$ cat src/rtl/multicast_router.sv
// -----------------------------------------------------------------------------
// multicast_router
//
// Column router for a PE array. The router accepts bus beats addressed to its
// column (b_tag == id) and splits each beat into up to three per-lane FIFOs
// (ifmap, fltr, psum). The lanes are selected by b_en = {psum, fltr, ifmap}.
// The FIFO heads are presented to the local PE. Results from the PE go back
// to the bus through a one-entry return register.
//
// Parameters
//   DATA_WIDTH : ifmap/fltr word width; psum words are 2*DATA_WIDTH
//   TAG_WIDTH  : column ID / tag width
//   DEPTH      : entries per lane FIFO (power of two, >= 2)
//
// Ports
//   clk, rst                  : rising-edge clock, asynchronous active-high reset
//   id                        : static column ID
//   flush                     : discard all buffered lane data
//   b_valid/b_ready           : bus beat handshake
//   b_tag, b_en               : beat destination tag and lane mask
//   b_ifmap/b_fltr/b_psum     : bus beat data per lane
//   p_*_valid/p_*_ready/p_*   : lane head towards the PE (ifmap, fltr, psum)
//   pe_en                     : PE enable, high while the router is ACTIVE
//   pe_opsum_valid/ready/data : PE result into the return register
//   o_psum_valid/ready/data   : return register towards the bus
//
// Build option
//   MCAST_BROADCAST_EN : when defined, an all-ones b_tag matches every id.
// -----------------------------------------------------------------------------
module multicast_router #(
  parameter int DATA_WIDTH = 16,
  parameter int TAG_WIDTH  = 2,
  parameter int DEPTH      = 4
) (
  input  logic                      clk,
  input  logic                      rst,
  input  logic [TAG_WIDTH-1:0]      id,
  input  logic                      flush,
  input  logic                      b_valid,
  output logic                      b_ready,
  input  logic [TAG_WIDTH-1:0]      b_tag,
  input  logic [2:0]                b_en,
  input  logic [DATA_WIDTH-1:0]     b_ifmap,
  input  logic [DATA_WIDTH-1:0]     b_fltr,
  input  logic [2*DATA_WIDTH-1:0]   b_psum,
  output logic                      p_ifmap_valid,
  output logic                      p_fltr_valid,
  output logic                      p_psum_valid,
  input  logic                      p_ifmap_ready,
  input  logic                      p_fltr_ready,
  input  logic                      p_psum_ready,
  output logic [DATA_WIDTH-1:0]     p_ifmap,
  output logic [DATA_WIDTH-1:0]     p_fltr,
  output logic [2*DATA_WIDTH-1:0]   p_psum,
  output logic                      pe_en,
  input  logic                      pe_opsum_valid,
  output logic                      pe_opsum_ready,
  input  logic [2*DATA_WIDTH-1:0]   pe_opsum,
  output logic                      o_psum_valid,
  input  logic                      o_psum_ready,
  output logic [2*DATA_WIDTH-1:0]   o_psum
);

  localparam int AW = $clog2(DEPTH);
  localparam int CW = $clog2(DEPTH + 1);

  typedef enum logic [1:0] {
    ST_IDLE,
    ST_ACTIVE,
    ST_FLUSH
  } state_t;

  state_t state, state_next;

  // Lane index: 0 = ifmap, 1 = fltr, 2 = psum (same order as b_en).
  logic [2:0]    full;
  logic [2:0]    empty;
  logic [2:0]    push;
  logic [2:0]    pop;
  logic [2:0]    lane_ready;
  logic [AW-1:0] wr_ptr [3];
  logic [AW-1:0] rd_ptr [3];
  logic [CW-1:0] count  [3];

  logic match;
  logic xfer;

`ifdef MCAST_BROADCAST_EN
  assign match = (b_tag == id) || (&b_tag);
`else
  assign match = (b_tag == id);
`endif

  for (genvar g = 0; g < 3; g++) begin : g_lane_flags
    assign full[g]  = (count[g] == CW'(DEPTH));
    assign empty[g] = (count[g] == '0);
  end

  assign lane_ready = {p_psum_ready, p_fltr_ready, p_ifmap_ready};

  // A beat for another column is consumed without effect. A matching beat
  // stalls if any selected lane is full, even when that lane pops this
  // cycle. This keeps the ready path free of the PE-side handshake.
  assign b_ready = (state != ST_FLUSH) && (!match || ((full & b_en) == 3'b000));
  assign xfer    = b_valid && b_ready && match;
  assign push    = {3{xfer}} & b_en;
  assign pop     = ~empty & lane_ready;

  // ---------------------------------------------------------------------------
  // Lane FIFO control. A flush clears every lane. The flush takes priority
  // over a push in the same cycle.
  // ---------------------------------------------------------------------------
  // NOTE: state registers use non-blocking assignments so every flop samples
  // pre-edge values regardless of process evaluation order.
  always_ff @(posedge clk or posedge rst) begin
    if (rst) begin
      for (int i = 0; i < 3; i++) begin
        wr_ptr[i] <= '0;
        rd_ptr[i] <= '0;
        count[i]  <= '0;
      end
    end else if (flush) begin
      for (int i = 0; i < 3; i++) begin
        wr_ptr[i] <= '0;
        rd_ptr[i] <= '0;
        count[i]  <= '0;
      end
    end else begin
      for (int i = 0; i < 3; i++) begin
        // Pointers are AW bits wide, so they wrap modulo DEPTH by overflow.
        if (push[i]) wr_ptr[i] <= wr_ptr[i] + 1'b1;
        if (pop[i])  rd_ptr[i] <= rd_ptr[i] + 1'b1;
        if (push[i] && !pop[i])      count[i] <= count[i] + 1'b1;
        else if (!push[i] && pop[i]) count[i] <= count[i] - 1'b1;
      end
    end
  end

  // NOTE: the storage arrays have no reset. The counts alone decide validity,
  // so the contents of the arrays are never observed before they are written.
  logic [DATA_WIDTH-1:0]   ifmap_mem [DEPTH];
  logic [DATA_WIDTH-1:0]   fltr_mem  [DEPTH];
  logic [2*DATA_WIDTH-1:0] psum_mem  [DEPTH];

  always_ff @(posedge clk) begin
    if (push[0]) ifmap_mem[wr_ptr[0]] <= b_ifmap;
    if (push[1]) fltr_mem[wr_ptr[1]]  <= b_fltr;
    if (push[2]) psum_mem[wr_ptr[2]]  <= b_psum;
  end

  // The head is read from storage, so a pushed word appears the cycle after
  // the push. There is no bypass path for an empty lane.
  assign p_ifmap       = ifmap_mem[rd_ptr[0]];
  assign p_fltr        = fltr_mem[rd_ptr[1]];
  assign p_psum        = psum_mem[rd_ptr[2]];
  assign p_ifmap_valid = !empty[0];
  assign p_fltr_valid  = !empty[1];
  assign p_psum_valid  = !empty[2];

  // ---------------------------------------------------------------------------
  // Control FSM
  // ---------------------------------------------------------------------------
  always_ff @(posedge clk or posedge rst) begin
    if (rst) state <= ST_IDLE;
    else     state <= state_next;
  end

  // NOTE: state_next gets a default before the case statement. Every path then
  // assigns it, so no latch is inferred.
  always_comb begin
    state_next = state;
    if (flush) begin
      state_next = ST_FLUSH;
    end else begin
      case (state)
        ST_IDLE:   if (xfer) state_next = ST_ACTIVE;
        ST_ACTIVE: if ((&empty) && (push == 3'b000) && !o_psum_valid)
                     state_next = ST_IDLE;
        ST_FLUSH:  state_next = ST_IDLE;
        default:   state_next = ST_IDLE;
      endcase
    end
  end

  assign pe_en = (state == ST_ACTIVE);

  // ---------------------------------------------------------------------------
  // Return register. A flush does not clear it, so a finished result is never
  // lost to the bus.
  // ---------------------------------------------------------------------------
  assign pe_opsum_ready = !o_psum_valid || o_psum_ready;

  always_ff @(posedge clk or posedge rst) begin
    if (rst) begin
      o_psum_valid <= 1'b0;
      o_psum       <= '0;
    end else if (pe_opsum_valid && pe_opsum_ready) begin
      o_psum_valid <= 1'b1;
      o_psum       <= pe_opsum;
    end else if (o_psum_ready) begin
      o_psum_valid <= 1'b0;
    end
  end

endmodule

$ cat config.mk
export PLATFORM = ihp-sg13g2
export DESIGN_NAME = multicast_router
export DESIGN_NICKNAME = d
export VERILOG_FILES = /design/src/rtl/multicast_router.sv
export SDC_FILE = /design/constraint.sdc
export NUM_CORES = 1
export LEC_CHECK = 0
export BUFFER_PORTS_ARGS = -buffer_cell sg13g2_buf_1
export CORE_ASPECT_RATIO = 2
export CORE_MARGIN = 30
export CORE_UTILIZATION = 54
export CTS_CLUSTER_SIZE = 4
export DETAILED_ROUTE_END_ITERATION = 12
export GPL_TIMING_DRIVEN = 0
export PLACE_DENSITY = 0.81
export SLEW_MARGIN = 20
export SYNTH_ARGS = -nofsm -noshare
export SYNTH_HDL_FRONTEND = slang
export SYNTH_SLANG_ARGS = --single-unit
$ cat constraint.sdc
create_clock -name clk -period 1.8 [get_ports clk]
set_clock_uncertainty 0.1 [all_clocks]
set_input_delay 0 -clock clk [delete_from_list [all_inputs] [get_ports clk]]
set_output_delay 0 -clock clk [all_outputs]
set_load 0.05 [all_outputs]
$ cat ihp-sg13g2_excerpts/config.mk
# From ihp-sg13g2/config.mk (excerpt)
# The design's config.mk overrides what is set with ?=.
export DONT_USE_CELLS += \
sg13g2_lgcp_1 \
sg13g2_sighold \
sg13g2_slgcp_1 \
sg13g2_dfrbp_2
export IO_PLACER_V ?= Metal2
export IO_PLACER_H ?= Metal3
export CORE_MARGIN ?= 17.5
export PLACE_DENSITY ?= 0.65
export MIN_ROUTING_LAYER    ?= Metal2
export MAX_ROUTING_LAYER    ?= Metal5
$ cat ihp-sg13g2_excerpts/tech.lef
# From ihp-sg13g2/lef/sg13g2_tech.lef (excerpt)
LAYER Metal1
  TYPE ROUTING ;
  DIRECTION HORIZONTAL ;
  PITCH 0.42 ;
  WIDTH 0.16 ;
END Metal1
LAYER Metal2
  TYPE ROUTING ;
  DIRECTION VERTICAL ;
  PITCH 0.48 ;
  WIDTH 0.20 ;
END Metal2
LAYER Metal3
  TYPE ROUTING ;
  DIRECTION HORIZONTAL ;
  PITCH 0.42 ;
  WIDTH 0.20 ;
END Metal3
LAYER Metal4
  TYPE ROUTING ;
  DIRECTION VERTICAL ;
  PITCH 0.48 ;
  WIDTH 0.20 ;
END Metal4
LAYER Metal5
  TYPE ROUTING ;
  DIRECTION HORIZONTAL ;
  PITCH 0.42 ;
  WIDTH 0.20 ;
END Metal5
# From ihp-sg13g2/lef/sg13g2_stdcell.lef (excerpt)
SITE CoreSite
  CLASS CORE ;
  SIZE 0.48 BY 3.78 ;
END CoreSite
$ cat ihp-sg13g2_excerpts/setRC.tcl
# From ihp-sg13g2/setRC.tcl (excerpt)
# Resistance in kohm and capacitance in pF, per um of wire. Final timing uses extracted values instead.
set_layer_rc -layer Metal2 -resistance 2.53519E-03 -capacitance 1.69121E-04
set_layer_rc -layer Metal3 -resistance 1.54329E-03 -capacitance 1.82832E-04
set_layer_rc -layer Metal4 -resistance 6.31424E-04 -capacitance 1.66454E-04
set_layer_rc -layer Metal5 -resistance 6.84051E-04 -capacitance 8.57431E-05
set_wire_rc -signal -resistance 2.07259E-03 -capacitance 1.73072E-04
set_wire_rc -clock -resistance 2.48603E-03 -capacitance 1.44812E-04
$ cat ihp-sg13g2_excerpts/cells.lib
/* Parts of the Liberty data used for synthesis and timing (excerpt, values as in the source). It
   holds, for a selection of cell families, the type with the most instances after synthesis of the
   first run. Some cells of the worst setup path after layout of the first run are included. Delay
   tables are given for some arcs of that path. Everything else is left out. */
/* ihp-sg13g2/lib/sg13g2_stdcell_typ_1p20V_25C.lib */
library (sg13g2_stdcell_typ_1p20V_25C) {
  delay_model : table_lookup;
  capacitive_load_unit (1,pf);
  leakage_power_unit : "1pW";
  time_unit : "1ns";
  voltage_unit : "1V";
  nom_temperature : 25;
  nom_voltage : 1.2;
  operating_conditions (sg13g2_stdcell_typ_1p20V_25C) {
    process : 1;
    temperature : 25;
    voltage : 1.2;
  }
  lu_table_template (TIMING_DELAY_7x7ds1) {
    variable_1 : input_net_transition;
    variable_2 : total_output_net_capacitance;
  }
  cell (sg13g2_buf_1) {
    area : 7.2576;
    cell_leakage_power : 110.317;
    pin (X) {
      direction : "output";
      function : "A";
      max_capacitance : 0.3;
      timing () {
        related_pin : "A";
        timing_sense : positive_unate;
        timing_type : combinational;
        cell_fall (TIMING_DELAY_7x7ds1) {
          index_1 ("0.0186, 0.0966, 0.174, 0.3294, 0.6408, 1.263, 2.5074");
          index_2 ("0.001, 0.0234, 0.039, 0.0648, 0.108, 0.18, 0.3");
          values ( \
            "0.0526983, 0.107891, 0.142774, 0.200168, 0.296146, 0.455843, 0.722237", \
            "0.0854813, 0.142136, 0.177085, 0.234525, 0.330515, 0.491617, 0.756459", \
            "0.105421, 0.163464, 0.198522, 0.256115, 0.352066, 0.511884, 0.778005", \
            "0.132725, 0.194589, 0.229552, 0.287209, 0.383192, 0.54323, 0.809102", \
            "0.16867, 0.237272, 0.27227, 0.32979, 0.425438, 0.585066, 0.851331", \
            "0.212305, 0.292907, 0.329177, 0.387075, 0.482603, 0.641712, 0.908017", \
            "0.262584, 0.362418, 0.402889, 0.463657, 0.559591, 0.719389, 0.985341" \
          );
        }
      }
    }
    pin (A) {
      direction : "input";
      capacitance : 0.00226339;
    }
  }
  cell (sg13g2_dfrbpq_1) {
    area : 48.9888;
    cell_leakage_power : 510.516;
    pin (Q) {
      direction : "output";
      function : "IQ";
      max_capacitance : 0.3;
      timing () {
        related_pin : "CLK";
        timing_sense : non_unate;
        timing_type : rising_edge;
        cell_rise (TIMING_DELAY_7x7ds1) {
          index_1 ("0.0186, 0.0966, 0.174, 0.3294, 0.6408, 1.263, 2.5074");
          index_2 ("0.001, 0.0234, 0.039, 0.0648, 0.108, 0.18, 0.3");
          values ( \
            "0.156312, 0.221556, 0.264872, 0.336742, 0.456284, 0.655461, 0.98727", \
            "0.193883, 0.259702, 0.303134, 0.374646, 0.494267, 0.693571, 1.02603", \
            "0.219552, 0.28525, 0.328671, 0.400172, 0.519756, 0.718981, 1.05283", \
            "0.258003, 0.323679, 0.367198, 0.438686, 0.558207, 0.75734, 1.0894", \
            "0.313349, 0.378983, 0.422406, 0.494019, 0.613563, 0.812697, 1.14462", \
            "0.389671, 0.455303, 0.498808, 0.570266, 0.689911, 0.889149, 1.22102", \
            "0.492522, 0.55849, 0.601935, 0.673454, 0.793027, 0.992345, 1.32417" \
          );
        }
      }
    }
    pin (CLK) {
      direction : "input";
      capacitance : 0.00276968;
    }
    pin (D) {
      direction : "input";
      capacitance : 0.00141962;
    }
    pin (RESET_B) {
      direction : "input";
      capacitance : 0.00508666;
    }
    ff (IQ,IQN) {
      clear : "RESET_B'";
      clocked_on : "CLK";
      next_state : "D";
    }
  }
  cell (sg13g2_mux2_1) {
    area : 18.144;
    cell_leakage_power : 246.339;
    pin (X) {
      direction : "output";
      function : "(!S*A0)+(S*A1)";
      max_capacitance : 0.3;
    }
    pin (A0) {
      direction : "input";
      capacitance : 0.00278055;
    }
    pin (A1) {
      direction : "input";
      capacitance : 0.00288461;
    }
    pin (S) {
      direction : "input";
      capacitance : 0.00505031;
    }
  }
  cell (sg13g2_nand3_1) {
    area : 9.072;
    cell_leakage_power : 87.1848;
    pin (Y) {
      direction : "output";
      function : "!(A*B*C)";
      max_capacitance : 0.3;
    }
    pin (A) {
      direction : "input";
      capacitance : 0.00287977;
    }
    pin (B) {
      direction : "input";
      capacitance : 0.00300949;
    }
    pin (C) {
      direction : "input";
      capacitance : 0.00297917;
    }
  }
  cell (sg13g2_nor2_1) {
    area : 7.2576;
    cell_leakage_power : 82.9235;
    pin (Y) {
      direction : "output";
      function : "!(A+B)";
      max_capacitance : 0.3;
    }
    pin (A) {
      direction : "input";
      capacitance : 0.00304068;
    }
    pin (B) {
      direction : "input";
      capacitance : 0.00291906;
    }
  }
}
**Word level (Yosys, flattened, before mapping)**

Memories as Yosys holds them, arrays and structs flattened.
Cells that the tools add are included.

- Equality and inequality tests: 8
- Bitwise operators: 4
- Div/mod/pow operators: 0
- Shift-type cells: 0
- Multiplexer cells: 27
- Multipliers: 0
- Reduce and logical (&&, ||, !) cells: 43
- $add $sub $neg: 12
- Magnitude comparators: 0

Operators with widths:

| operator | count |
|---|---|
| 2-to-1 mux 2 bit | 9 |
| 2-to-1 mux 3 bit | 6 |
| logical NOT 3 bit | 5 |
| nonzero test 2 bit | 7 |
| adder 2 x 1 -> 2 bit, second input constant | 6 |
| logical AND 1 bit | 12 |
| 2-to-1 mux 6 bit | 2 |
| logical NOT 1 bit | 11 |
| adder 3 x 1 -> 3 bit, second input constant | 3 |
| bitwise AND 3 bit | 3 |
| == test 3 bit, second input constant | 3 |
| 2-to-1 mux 9 bit | 1 |
| nonzero test 3 bit | 3 |
| subtractor 3 x 1 -> 3 bit, second input constant | 3 |
| 2-to-1 mux 1 bit | 8 |
| one-hot mux 2 bit (2 select lines) | 1 |
| inequality test 3 x 2 -> 1 bit, second input constant | 1 |
| inequality test 3 bit, second input constant | 1 |
| inverter 3 bit | 1 |
| AND reduction 3 bit | 1 |
| == test 2 x 1 -> 1 bit, second input constant | 1 |
| == test 2 bit | 1 |
| logical NOT 2 bit | 1 |
| logical OR 1 bit | 2 |
| 2 further kinds | 2 |

- Bits in latches: 0
- Bits in writable memories: 256
- Memories kept: 3
- Register bits: 56
- Logic and storage cells: 109
- Input bits: 112
- Bits in read-only memories: 0

Memory list:

| name | words | width | rd ports | clocked after Yosys merged registers in | write ports | line | RTL |
|---|---|---|---|---|---|---|---|
| psum_mem | 4 | 32 | 1 | 0 | 1 | 143 | `logic [2*DATA_WIDTH-1:0] psum_mem [DEPTH];` |
| fltr_mem | 4 | 16 | 1 | 0 | 1 | 142 | `logic [DATA_WIDTH-1:0] fltr_mem [DEPTH];` |
| ifmap_mem | 4 | 16 | 1 | 0 | 1 | 141 | `logic [DATA_WIDTH-1:0] ifmap_mem [DEPTH];` |

**Longest topological paths before layout**

Gate-level depths: netlist of the first run.

- Word-level depth: 14
- Depth in mapped cells: 9

**Worst setup path after synthesis of the first run**

Ideal clock, no wire load.

- Kind: reg2reg
- Start point: register o_psum_valid
- End point: register o_psum[0]
- Stages on the path, launching flop included: 5
- Arrival: 1.289 ns
- Library setup time: 0.123 ns
- Clock period less this slack: 1.513 ns
- Slack: 0.287 ns
- Cell sequence: dfrbpq_1 nand2b_1 nand2_1 buf_1 mux2_1

- Cells in the longest elaborated chain, start to end: 3

RTL lines:

| what | line | RTL |
|---|---|---|
| start: declaration | 59 | `output logic o_psum_valid,` |
| start signal: assignment | 195 | `o_psum_valid <= 1'b0;` |
| start signal: assignment | 198 | `o_psum_valid <= 1'b1;` |
| start signal: assignment | 201 | `o_psum_valid <= 1'b0;` |
| logical NOT 1 bit | 191 | `assign pe_opsum_ready = !o_psum_valid \|\| o_psum_ready;` |
| logical OR 1 bit | 191 |  |
| named net pe_opsum_ready | 57 | `output logic pe_opsum_ready,` |
| logical AND 1 bit | 197 | `end else if (pe_opsum_valid && pe_opsum_ready) begin` |
| end signal: assignment | 199 | `o_psum <= pe_opsum;` |
| end: declaration | 61 | `output logic [2*DATA_WIDTH-1:0] o_psum` |

The timed path passes the listed nets, and every way through them passes these cells.
A chain may end at the register's enable or synchronous reset.

**Final worst setup path of the first run**

- Start point: register rd_ptr[4] (netlist name)
- End point: output p_ifmap[8]

- Cells in the longest elaborated chain, start to end: 1

RTL lines:

| what | line | RTL |
|---|---|---|
| start: declaration | 82 | `logic [AW-1:0] rd_ptr [3];` |
| start signal: indexed assignment | 132 | `if (pop[i]) rd_ptr[i] <= rd_ptr[i] + 1'b1;` |
| memory read (4 x 16 bit) | n/a |  |
| end: declaration | 52 | `output logic [DATA_WIDTH-1:0] p_ifmap,` |

Every way passes these cells.

**The excerpt's cells in the synthesized netlist of the first run**

Cells by type:

| library cell | count | area of all instances (µm²) |
|---|---|---|
| dfrbpq_1 | 312 | 15,284.5 |
| mux2_1 | 291 | 5,279.9 |
| buf_1 | 27 | 196.0 |
| nand3_1 | 18 | 163.3 |
| nor2_1 | 18 | 130.6 |
| types not in the excerpt (25) | 213 | 4,193.0 |
| total | 879 | 25,247.3 |

**Slew, load and delay along the final worst setup path of the first run**

Extracted parasitics: loads include the wires, and delays are computed at the effective capacitance, not at the whole load.

- Kind: reg2out
- Launch clock arrival: 0.3092 ns

Arcs:

| library cell | arc | edges | input wire delay (ns) | input transition (ns) | load capacitance (pF) | arc delay (ns) | arrival at the output (ns) |
|---|---|---|---|---|---|---|---|
| dfrbpq_1 | CLK->Q | rise->rise | 0.0000 | 0.0194 | 0.0040 | 0.1654 | 0.4746 |
| buf_1 | A->X | rise->rise | 0.0000 | 0.0278 | 0.0267 | 0.1282 | 0.6029 |
| buf_4 | A->X | rise->rise | 0.0004 | 0.1149 | 0.0947 | 0.1967 | 0.8000 |
| buf_2 | A->X | rise->rise | 0.0019 | 0.1061 | 0.0372 | 0.1526 | 0.9545 |
| buf_4 | A->X | rise->rise | 0.0005 | 0.0857 | 0.1149 | 0.1941 | 1.1491 |
| mux4_1 | S0->X | rise->fall | 0.0012 | 0.1260 | 0.0108 | 0.2794 | 1.4296 |
| buf_1 | A->X | fall->fall | 0.0002 | 0.0648 | 0.0553 | 0.1986 | 1.6284 |

- Arrival: 1.6295 ns
- Required time: 1.7000 ns
- Slack: 0.0705 ns

==> run_results.csv, run 1 <==
group,metric,value,unit
run_status,status,"complete, but fails checks",
run_status,violations,"fanout limit",
power,comb_power_share,0.165,
synth,ys.flop_type,"dfrbpq_1",
setup_path,cp.required,1700,ps
floorplan,fp.coreArea,46200,um^2
synth,synth.most_common_cell,"dfrbpq_1",
sta,hold_viol,0,
clock_tree,cts_max_level,4,
placement,port_buffers,213,
setup_path,critical-path-top-delay-family,"buffers and inverters",
clock_tree,clock_latency,310,ps
sta,tightest_slew,349,ps
sta,slew_violations,0,
floorplan,tap-cell-count,0,
power,p_total,25.5,mW
final_layout,fin_util,0.770,
routing,ant_nets,0,
power,ir_drop,10000,uV
sta,fin_tns_setup,0,ps
clock_tree,cts_tree,"built",
setup_path,path_max_fanout,8,
final_layout,nNetsFinal,1731,
power,pwr-share-seq,0.418,
run,cap_violations,0,
floorplan,dieArea,77900,um^2
global_routing,grt.total_usage,0.0987,
floorplan,die_y,366,um
setup_path,critPathKind,"reg -> out",
clock_tree,cts.sinks,312,
setup_path,crit_chain,"buf_1 > buf_4 > buf_2 > buf_4 > mux4_1 > buf_1",
routing,vias_per_cell,6.09,
final_layout,instances_no_fill,1619,
floorplan,rows,80,
final_layout,n_antenna_cell,0,
power,switching_power,5.54,mW
synth,netlist_instances,879,
global_routing,overflow,0,
synth,ys_ff_latch,312,
global_routing,grt_pass1_vias,10484,
power,p_int,19.9,mW
setup_path,slowest_stage,"mux4_1",
sta,max_freq,578,MHz
clock_tree,clock_tree.buffer_depth,3,
synth,synth_area,25200,um^2
global_routing,grt_pass1_wl,85.2,mm
routing,wl_metal4,2.35,mm
setup_path,worstPathArrival,1630,ps
routing,dr_total_vias,9856,
global_routing,grt_max_degree,17,
routing,wl_metal2,33.9,mm
floorplan,start_util,0.547,
global_routing,antenna_found_initial,0,
final_layout,syn_to_final_growth,40.7,%
routing,metal3WireLength,22.3,mm
sta,worst_slew_margin_rel,0.861,
synth,synth_common_cells,"dfrbpq_1, mux2_1, mux4_1",
placement,gp_congestion,0.547,
sta,timing.final.crit_share,0.961,
sta,final-setup-viol-count,0,
clock_tree,cts.clk_slew.worst_paths,20,ps
setup_path,worstSetupEndpointType,"output pin",
final_layout,drive_above_1_share,0.120,
synth,synthDistinctLibCells,30,
floorplan,pin_count,215,
synth,synth_area_leaders,"dfrbpq_1, mux2_1, mux4_1",
routing,wl_per_cell,36.2,um
routing,wirelength,58.6,mm
sta,hold-worst-slack,94.5,ps
sta,setup_slack,70.5,ps
sta,drv_fanout,1,
floorplan,die_w,213,um
clock_tree,cts_buffers,95,
power,power.share.switching,0.218,
routing,routed.top_layer,"Metal5",
synth,yosys_warnings,1,
placement,place_area,29000,um^2
final_layout,fin_area,35500,um^2
synth,synth_top_cell_by_area,"dfrbpq_1",
final_layout,n_fill_cell,1467,
setup_path,critical_path_buf_inv_count,5,
setup_path,crit_path_start_kind,"flip-flop",
synth,synth_sequential_area_ratio,0.605,
setup_path,slowest_delay,280,ps
power,p_leak,1040,nW
synth,syn_avg_cell_area,28.7,um^2
power,power_density,717,nW/um^2
routing,drt_first_pass_iters,4,
routing,drc,0,
placement,hpwl,38.2,mm
power,p_clk_frac,0.417,
sta,fin_crit,1730,ps
clock_tree,cts_root_buf,"buf_16",
synth,synth_top_area_frac,0.605,
routing,dr.first_iter.drc_count,629,
placement,dp.cells,1394,
min_path,min_path_type,"in -> reg",
placement,pre_cts_ws,-128,ps
==> logic make-up after synthesis <==
logic type | after synthesis | synth area share
XOR/XNOR | 17 | 0.00977
flip-flops | 312 | 0.605
AND/OR/NAND/NOR | 86 | 0.0312
AO/OA/AOI/OAI | 22 | 0.00963
other | 1 | 0.000287
multiplexers | 358 | 0.308
buffers and inverters | 83 | 0.0356
==> per-layer routing <==
metal   track usage  vias to the layer above
Metal1            -                     4796
Metal2        0.271                     4776
Metal3        0.134                      282
Metal4      0.00549                        2
Metal5            0                        -
==> registers in the layout (all words and copies together), names as in the netlist <==
| name | cells |
|---|---|
| state | 2 |
| wr_ptr | 6 |
| rd_ptr | 6 |
| fltr_mem | 64 |
| psum_mem | 128 |
| o_psum_valid | 1 |
| o_psum | 32 |
| count | 9 |
| ifmap_mem | 64 |
==> cells in the final DEF (no fill, tap or decap), types with 15 or more instances in the layout <==
cell type,count
buf_1,265
buf_16,97
buf_2,33
buf_4,41
dfrbpq_1,310
dlygate4sd3_1,107
mux2_1,291
mux4_1,64
nand2_1,15
nand3_1,18
nor2_1,18
tiehi,256
==> path summary, 6_finish.rpt <==
kind / start / cells after the start / to / slack, ps
min in group asynchronous: rst / 4 / o_psum_valid / 330
max in group asynchronous: rst / 6 / o_psum[21] / 650
hold / removal: id[1] / 6 / state[0] / 90
setup reg to reg: count[2] / 10 / ifmap_mem[1][9] / 90
hold reg to reg: o_psum[27] / 1 / o_psum[27] / 210
setup / recovery: rd_ptr[4] / 6 / p_ifmap[8] / 70
==> tightest hold or removal path, cell delays in order <==
cell and delay, ps:
buf_1 60, xor2_1 90, nor2_2 100, and3_1 100
a22oi_1 70, nor3_1 50
==> layout make-up <==
| class | instances | area [um^2] | area share |
|---|---|---|---|
| clock buffer | 97 | 4400 | 0.124 |
| buffer | 69 | 864 | 0.0243 |
| inverter | 13 | 70.8 | 0.00199 |
| tie | 256 | 1860 | 0.0523 |
| timing repair buffer | 389 | 3980 | 0.112 |
| sequential | 312 | 15300 | 0.430 |
| multi-input combinational | 483 | 9060 | 0.255 |
==> repair_timing <==
item                                    in CTS  in global routing
endpoints found under the setup margin     128                182
hold buffers                               107                  0
setup buffers                                4                 18
endpoints found under the hold margin      307                  0
pin swaps                                    2                  2
resized for setup                           27                 42
==> power by group through the flow <==
stage          sequential [mW]  clock (mW)  combinational, mW
2_1_floorplan             10.7           0               2.89
5_1_grt                   10.7        10.9               4.45
6_report                  10.6        10.6               4.21
3_5_place_dp              10.7           0               3.96
3_3_place_gp              10.6           0               3.89
4_1_cts                   10.6        10.6               4.19
(Power assumes the default switching activity.)
==> inputs of run 2 (changes only) <==
--- a/config.mk
+++ b/config.mk
@@ -5,14 +5,14 @@
 export SDC_FILE = /design/constraint.sdc
 export NUM_CORES = 1
 export LEC_CHECK = 0
-export BUFFER_PORTS_ARGS = -buffer_cell sg13g2_buf_1
 export CORE_ASPECT_RATIO = 2
 export CORE_MARGIN = 30
 export CORE_UTILIZATION = 54
 export CTS_CLUSTER_SIZE = 4
 export DETAILED_ROUTE_END_ITERATION = 12
+export DONT_BUFFER_PORTS = 1
 export GPL_TIMING_DRIVEN = 0
-export PLACE_DENSITY = 0.81
+export PLACE_DENSITY = 0.76
 export SLEW_MARGIN = 20
 export SYNTH_ARGS = -nofsm -noshare
 export SYNTH_HDL_FRONTEND = slang
==> constraint.sdc (replaced) <==
create_clock -name clk -period 1.8 [get_ports clk]
set_clock_uncertainty 0.1 [all_clocks]
set_input_delay 0 -clock clk [delete_from_list [all_inputs] [get_ports clk]]
set_output_delay 0 -clock clk [all_outputs]
set_load 0.02 [all_outputs]
==> run_results.csv, run 2 (same netlist as run 1, synthesis figures left out) <==
group,metric,value,unit
run_status,status,"complete, but fails checks",
run_status,violations,"fanout limit",
placement,hpwl,37.4,mm
setup_path,cp.depth,10,
run,cap_violations,0,
sta,rsz0062_at_grt,"false",
setup_path,crit_chain,"and2_1 > buf_4 > a221oi_1 > and3_1 > buf_2 > nand3_1 > buf_2 > buf_4 > buf_2 > mux2_1",
final_layout,drive_above_1_share,0.130,
final_layout,nNetsFinal,1516,
global_routing,overflow,0,
sta,final-setup-viol-count,0,
sta,slew_violations,0,
setup_path,reg2reg_slack,70,ps
routing,wl_per_cell,37.8,um
routing,metal3WireLength,21.3,mm
global_routing,grt_pass1_wl,77.0,mm
final_layout,instances_no_fill,1404,
setup_path,startpoint,"count[2]",
setup_path,timing.rr.end,"psum_mem[3][3]",
final_layout,fin_area,33900,um^2
sta,hold-worst-slack,49.1,ps
final_layout,final_cell_mix,"dfrbpq_1, mux2_1, tiehi, dlygate4sd3_1, buf_16",
clock_tree,cts_tree,"built",
sta,hold_viol,0,
clock_tree,cts.sinks,312,
setup_path,endpoint,"psum_mem[3][3]",
routing,wirelength,53.0,mm
global_routing,grt_pass1_vias,9346,
floorplan,rows,80,
clock_tree,cts_root_buf,"buf_16",
min_path,min_path_type,"in -> out",
clock_tree,cts_buffers,95,
sta,fin_tns_setup,0,ps
min_path,hold_start,"o_psum_ready",
sta,worst_slew_margin_rel,0.853,
sta,fin_crit,1730,ps
routing,ant_nets,0,
final_layout,fin_util,0.735,
sta,drv_fanout,1,
global_routing,grt.total_usage,0.0898,
setup_path,cp.required,1890,ps
global_routing,grt_max_degree,17,
floorplan,pin_count,215,
routing,drt_first_pass_iters,4,
clock_tree,clock_tree.buffer_depth,3,
sta,timing.final.crit_share,0.959,
setup_path,slowest_stage,"dfrbpq_1",
final_layout,syn_to_final_growth,34.4,%
placement,gp_congestion,0.549,
clock_tree,cts_max_level,4,
final_layout,multiInputGateArea,9070,um^2
routing,wl_metal2,30.5,mm
setup_path,r2r_cells,10,
routing,routed.top_layer,"Metal4",
setup_path,crit_path_start_kind,"flip-flop",
routing,dr.first_iter.drc_count,510,
floorplan,tap-cell-count,0,
routing,drc,0,
floorplan,die_y,366,um
power,ir_drop,8620,uV
setup_path,cp_common_cell,"buf_2",
global_routing,antenna_found_initial,0,
sta,max_freq,579,MHz
setup_path,worstSetupEndpointType,"flip-flop",
routing,dr_total_vias,8651,
floorplan,dieArea,77900,um^2
floorplan,die_w,213,um
power,p_leak,1120,nW
final_layout,largest_register_ffs,128,
setup_path,critical-path-top-delay-family,"buffers and inverters",
final_layout,final_common_cell,"dfrbpq_1",
setup_path,critPathKind,"reg -> reg",
final_layout,n_antenna_cell,0,
placement,dp.cells,1181,
clock_tree,cts.clk_slew.worst_paths,20,ps
floorplan,fp.coreArea,46200,um^2
setup_path,slowest_delay,210,ps
power,power_density,711,nW/um^2
clock_tree,clock_latency,310,ps
setup_path,critical_path_buf_inv_count,5,
sta,tightest_slew,368,ps
final_layout,register_area,15300,um^2
placement,port_buffers,0,
routing,wl_metal4,1.25,mm
floorplan,start_util,0.547,
final_layout,n_fill_cell,1613,
routing,vias_per_cell,6.16,
placement,place_area,27400,um^2
setup_path,r2r_start,"count[2]",
setup_path,worstPathArrival,1810,ps
setup_path,path_max_fanout,8,
[run 2: changes by cell type in the layout (fill, tap and decap cells not counted), moves of 2 or more]
cell,delta
dfrbpq_1,+2
dfrbpq_2,-2
dlygate4sd3_1,+4
buf_4,-10
buf_2,-2
buf_1,-207
[run 2: area by class of cell]
class	instances	area share
flip-flops and latches	312	0.450
multi-input cells	483	0.267
clock buffers	97	0.130
repair buffers	173	0.0706
tie cells	256	0.0548
plain buffers	70	0.0251
inverters	13	0.00209
[run 2: layer usage]
layer   vias up  track usage
Metal1     4359            -
Metal2     4155        0.240
Metal3      137        0.130
Metal4        0      0.00123
Metal5        -            0
[run 2: worst min path at each step]
stage | end | slack (ps) | cells after the start
floorplan | o_psum_valid | -3 | 1
CTS | o_psum[26] | 30 | 2
global placement | o_psum_valid | 0.1 | 1
global route | o_psum[6] | 40 | 2
finish | pe_opsum_ready | 50 | 1
detailed placement | o_psum_valid | 6 | 1
[run 2: per-stage QoR]
stage / setup WS [ps] / total power [mW]
after floorplan: 361 / 12.8
after global placement: 91.1 / 13.3
after detailed placement: -118 / 13.4
after CTS: 0.244 / 24.2
after global routing: 0.172 / 24.7
final: 74.3 / 24.1
[run 2: power breakdown]
group | switching [mW] | internal (mW)
sequential | 0.352 | 10.3
combinational | 1.35 | 1.51
clock | 2.78 | 7.79
total | 4.47 | 19.6
[run 2: timing repair]
| item | CTS | global route |
|---|---|---|
| pin swaps | 2 | 1 |
| hold buffers | 111 | 0 |
| endpoints found under the setup margin | 118 | 173 |
| hold endpoints to repair | 318 | 0 |
| setup buffers | 3 | 12 |
| gates resized for setup | 17 | 28 |
==> inputs of run 3 (changes only) <==
--- a/config.mk
+++ b/config.mk
@@ -5,14 +5,16 @@
 export SDC_FILE = /design/constraint.sdc
 export NUM_CORES = 1
 export LEC_CHECK = 0
+export CELL_PAD_IN_SITES_DETAIL_PLACEMENT = 2
+export CELL_PAD_IN_SITES_GLOBAL_PLACEMENT = 2
 export CORE_ASPECT_RATIO = 2
 export CORE_MARGIN = 30
-export CORE_UTILIZATION = 54
+export CORE_UTILIZATION = 47
 export CTS_CLUSTER_SIZE = 4
 export DETAILED_ROUTE_END_ITERATION = 12
 export DONT_BUFFER_PORTS = 1
 export GPL_TIMING_DRIVEN = 0
-export PLACE_DENSITY = 0.76
+export PLACE_DENSITY = 0.85
 export SLEW_MARGIN = 20
 export SYNTH_ARGS = -nofsm -noshare
 export SYNTH_HDL_FRONTEND = slang
==> run_results.csv, run 3 (same netlist as run 1, synthesis figures left out) <==
group,metric,value,unit
run_status,status,"complete, but fails checks",
run_status,violations,"fanout limit",
final_layout,n_antenna_cell,0,
floorplan,fp.coreArea,53100,um^2
routing,dr_total_vias,9287,
routing,metal3WireLength,25.8,mm
global_routing,grt_max_degree,17,
routing,ant_nets,0,
final_layout,nNetsFinal,1524,
setup_path,crit_path_start_kind,"flip-flop",
routing,vias_per_cell,6.58,
clock_tree,cts_buffers,95,
run,cap_violations,0,
power,power.share.switching,0.201,
global_routing,antenna_found_initial,0,
clock_tree,clock_tree.buffer_depth,3,
setup_path,reg2reg_slack,50,ps
routing,wl_per_cell,49.4,um
sta,hold_viol,0,
min_path,min_path_type,"in -> out",
routing,dr.first_iter.drc_count,533,
floorplan,tap-cell-count,0,
power,comb_power_share,0.122,
sta,timing.final.crit_share,0.974,
floorplan,rows,86,
power,p_leak,1500,nW
routing,routed.top_layer,"Metal5",
placement,hpwl,41.4,mm
final_layout,largest_register_ffs,128,
setup_path,worstSetupEndpointType,"flip-flop",
clock_tree,cts.sinks,312,
placement,gp_congestion,0.539,
final_layout,fin_util,0.643,
floorplan,pin_count,215,
power,switching_power,4.93,mW
power,p_int,19.7,mW
global_routing,grt.total_usage,0.0994,
placement,port_buffers,0,
routing,drt_first_pass_iters,4,
clock_tree,cts.clk_slew.worst_paths,20,ps
floorplan,die_w,224,um
clock_tree,cts_tree,"built",
sta,max_freq,571,MHz
sta,drv_fanout,1,
clock_tree,cts_max_level,4,
power,power_density,721,nW/um^2
routing,wl_metal4,1.39,mm
clock_tree,clock_latency,330,ps
sta,final-setup-viol-count,0,
global_routing,overflow,0,
setup_path,cp.required,1900,ps
power,pwr-share-seq,0.437,
sta,fin_crit,1750,ps
routing,wirelength,69.8,mm
sta,worst_slew_margin_rel,0.838,
setup_path,worstPathArrival,1850,ps
clock_tree,cts_root_buf,"buf_16",
final_layout,drive_above_1_share,0.133,
final_layout,final_common_cell,"dfrbpq_1",
sta,hold-worst-slack,14.3,ps
floorplan,start_util,0.476,
final_layout,final_cell_mix,"dfrbpq_1, mux2_1, tiehi, dlygate4sd3_1, buf_16",
global_routing,grt_pass1_vias,10047,
floorplan,dieArea,86800,um^2
floorplan,die_y,388,um
power,p_clk_frac,0.441,
sta,fin_tns_setup,0,ps
setup_path,critPathKind,"reg -> reg",
sta,slew_violations,0,
global_routing,grt_pass1_wl,93.8,mm
final_layout,syn_to_final_growth,35.1,%
setup_path,path_max_fanout,8,
routing,drc,0,
power,ir_drop,33200,uV
sta,tightest_slew,406,ps
routing,wl_metal2,42.5,mm
-- run 3: critical path: stages, from the launching register on --
cell and delay, ps:
dfrbpq_2 200, and2_1 80, buf_4 80, a221oi_1 180, nand3_1 130, buf_4 120
nor3_2 130, buf_4 150, buf_8 80, buf_2 170, mux2_1 220
-- run 3: final cells by class --
cell class,count,area (um^2)
plain buffers,70,904
clock buffers,97,4400
fillers,2466,18900
inverters,13,70.8
multi-input cells,483,9070
flip-flops and latches,312,15300
tie cells,256,1860
repair buffers,181,2520
-- run 3: power by group through the flow --
| stage | combinational [mW] | sequential, mW | clock [mW] |
|---|---|---|---|
| 2_1_floorplan | 2.19 | 10.6 | 0 |
| 3_3_place_gp | 2.64 | 10.7 | 0 |
| 3_5_place_dp | 2.70 | 10.8 | 0 |
| 4_1_cts | 2.97 | 10.7 | 10.7 |
| 6_report | 3.01 | 10.8 | 10.8 |
| 5_1_grt | 3.22 | 10.8 | 11.2 |
-- run 3: path summary, 6_finish.rpt --
path                                  from         endpoint  cells past startpoint
setup / recovery                  count[2]  psum_mem[0][12]                     10
max in group asynchronous              rst        o_psum[6]                      6
min in group asynchronous              rst        wr_ptr[1]                      3
hold reg to reg            fltr_mem[1][11]  fltr_mem[1][11]                      1
hold / removal                o_psum_ready   pe_opsum_ready                      1
setup reg to reg                  count[2]  psum_mem[0][12]                     10
-- run 3: what timing repair did --
item,CTS,global route
gates resized for setup,41,28
endpoints found under the setup margin,192,173
endpoints found under the hold margin,313,0
setup buffers,5,16
hold buffers,112,0
pin swaps,2,7
-- run 3: through the flow --
stage	area [um^2]	std cells	total power, mW	worst slack, ps
after floorplan	27100	1134	12.8	361
after global placement	27100	1134	13.4	58.3
after global routing	34100	1412	25.2	-58.6
after CTS	33800	1396	24.4	2.90
after detailed placement	27400	1182	13.5	-164
final	34100	1412	24.6	47.5
-- run 3: routing by layer --
metal | vias to the layer above | global-route usage
Metal1 | 4359 | -
Metal2 | 4774 | 0.280
Metal4 | 6 | 0.000451
Metal3 | 148 | 0.134
Metal5 | - | 0
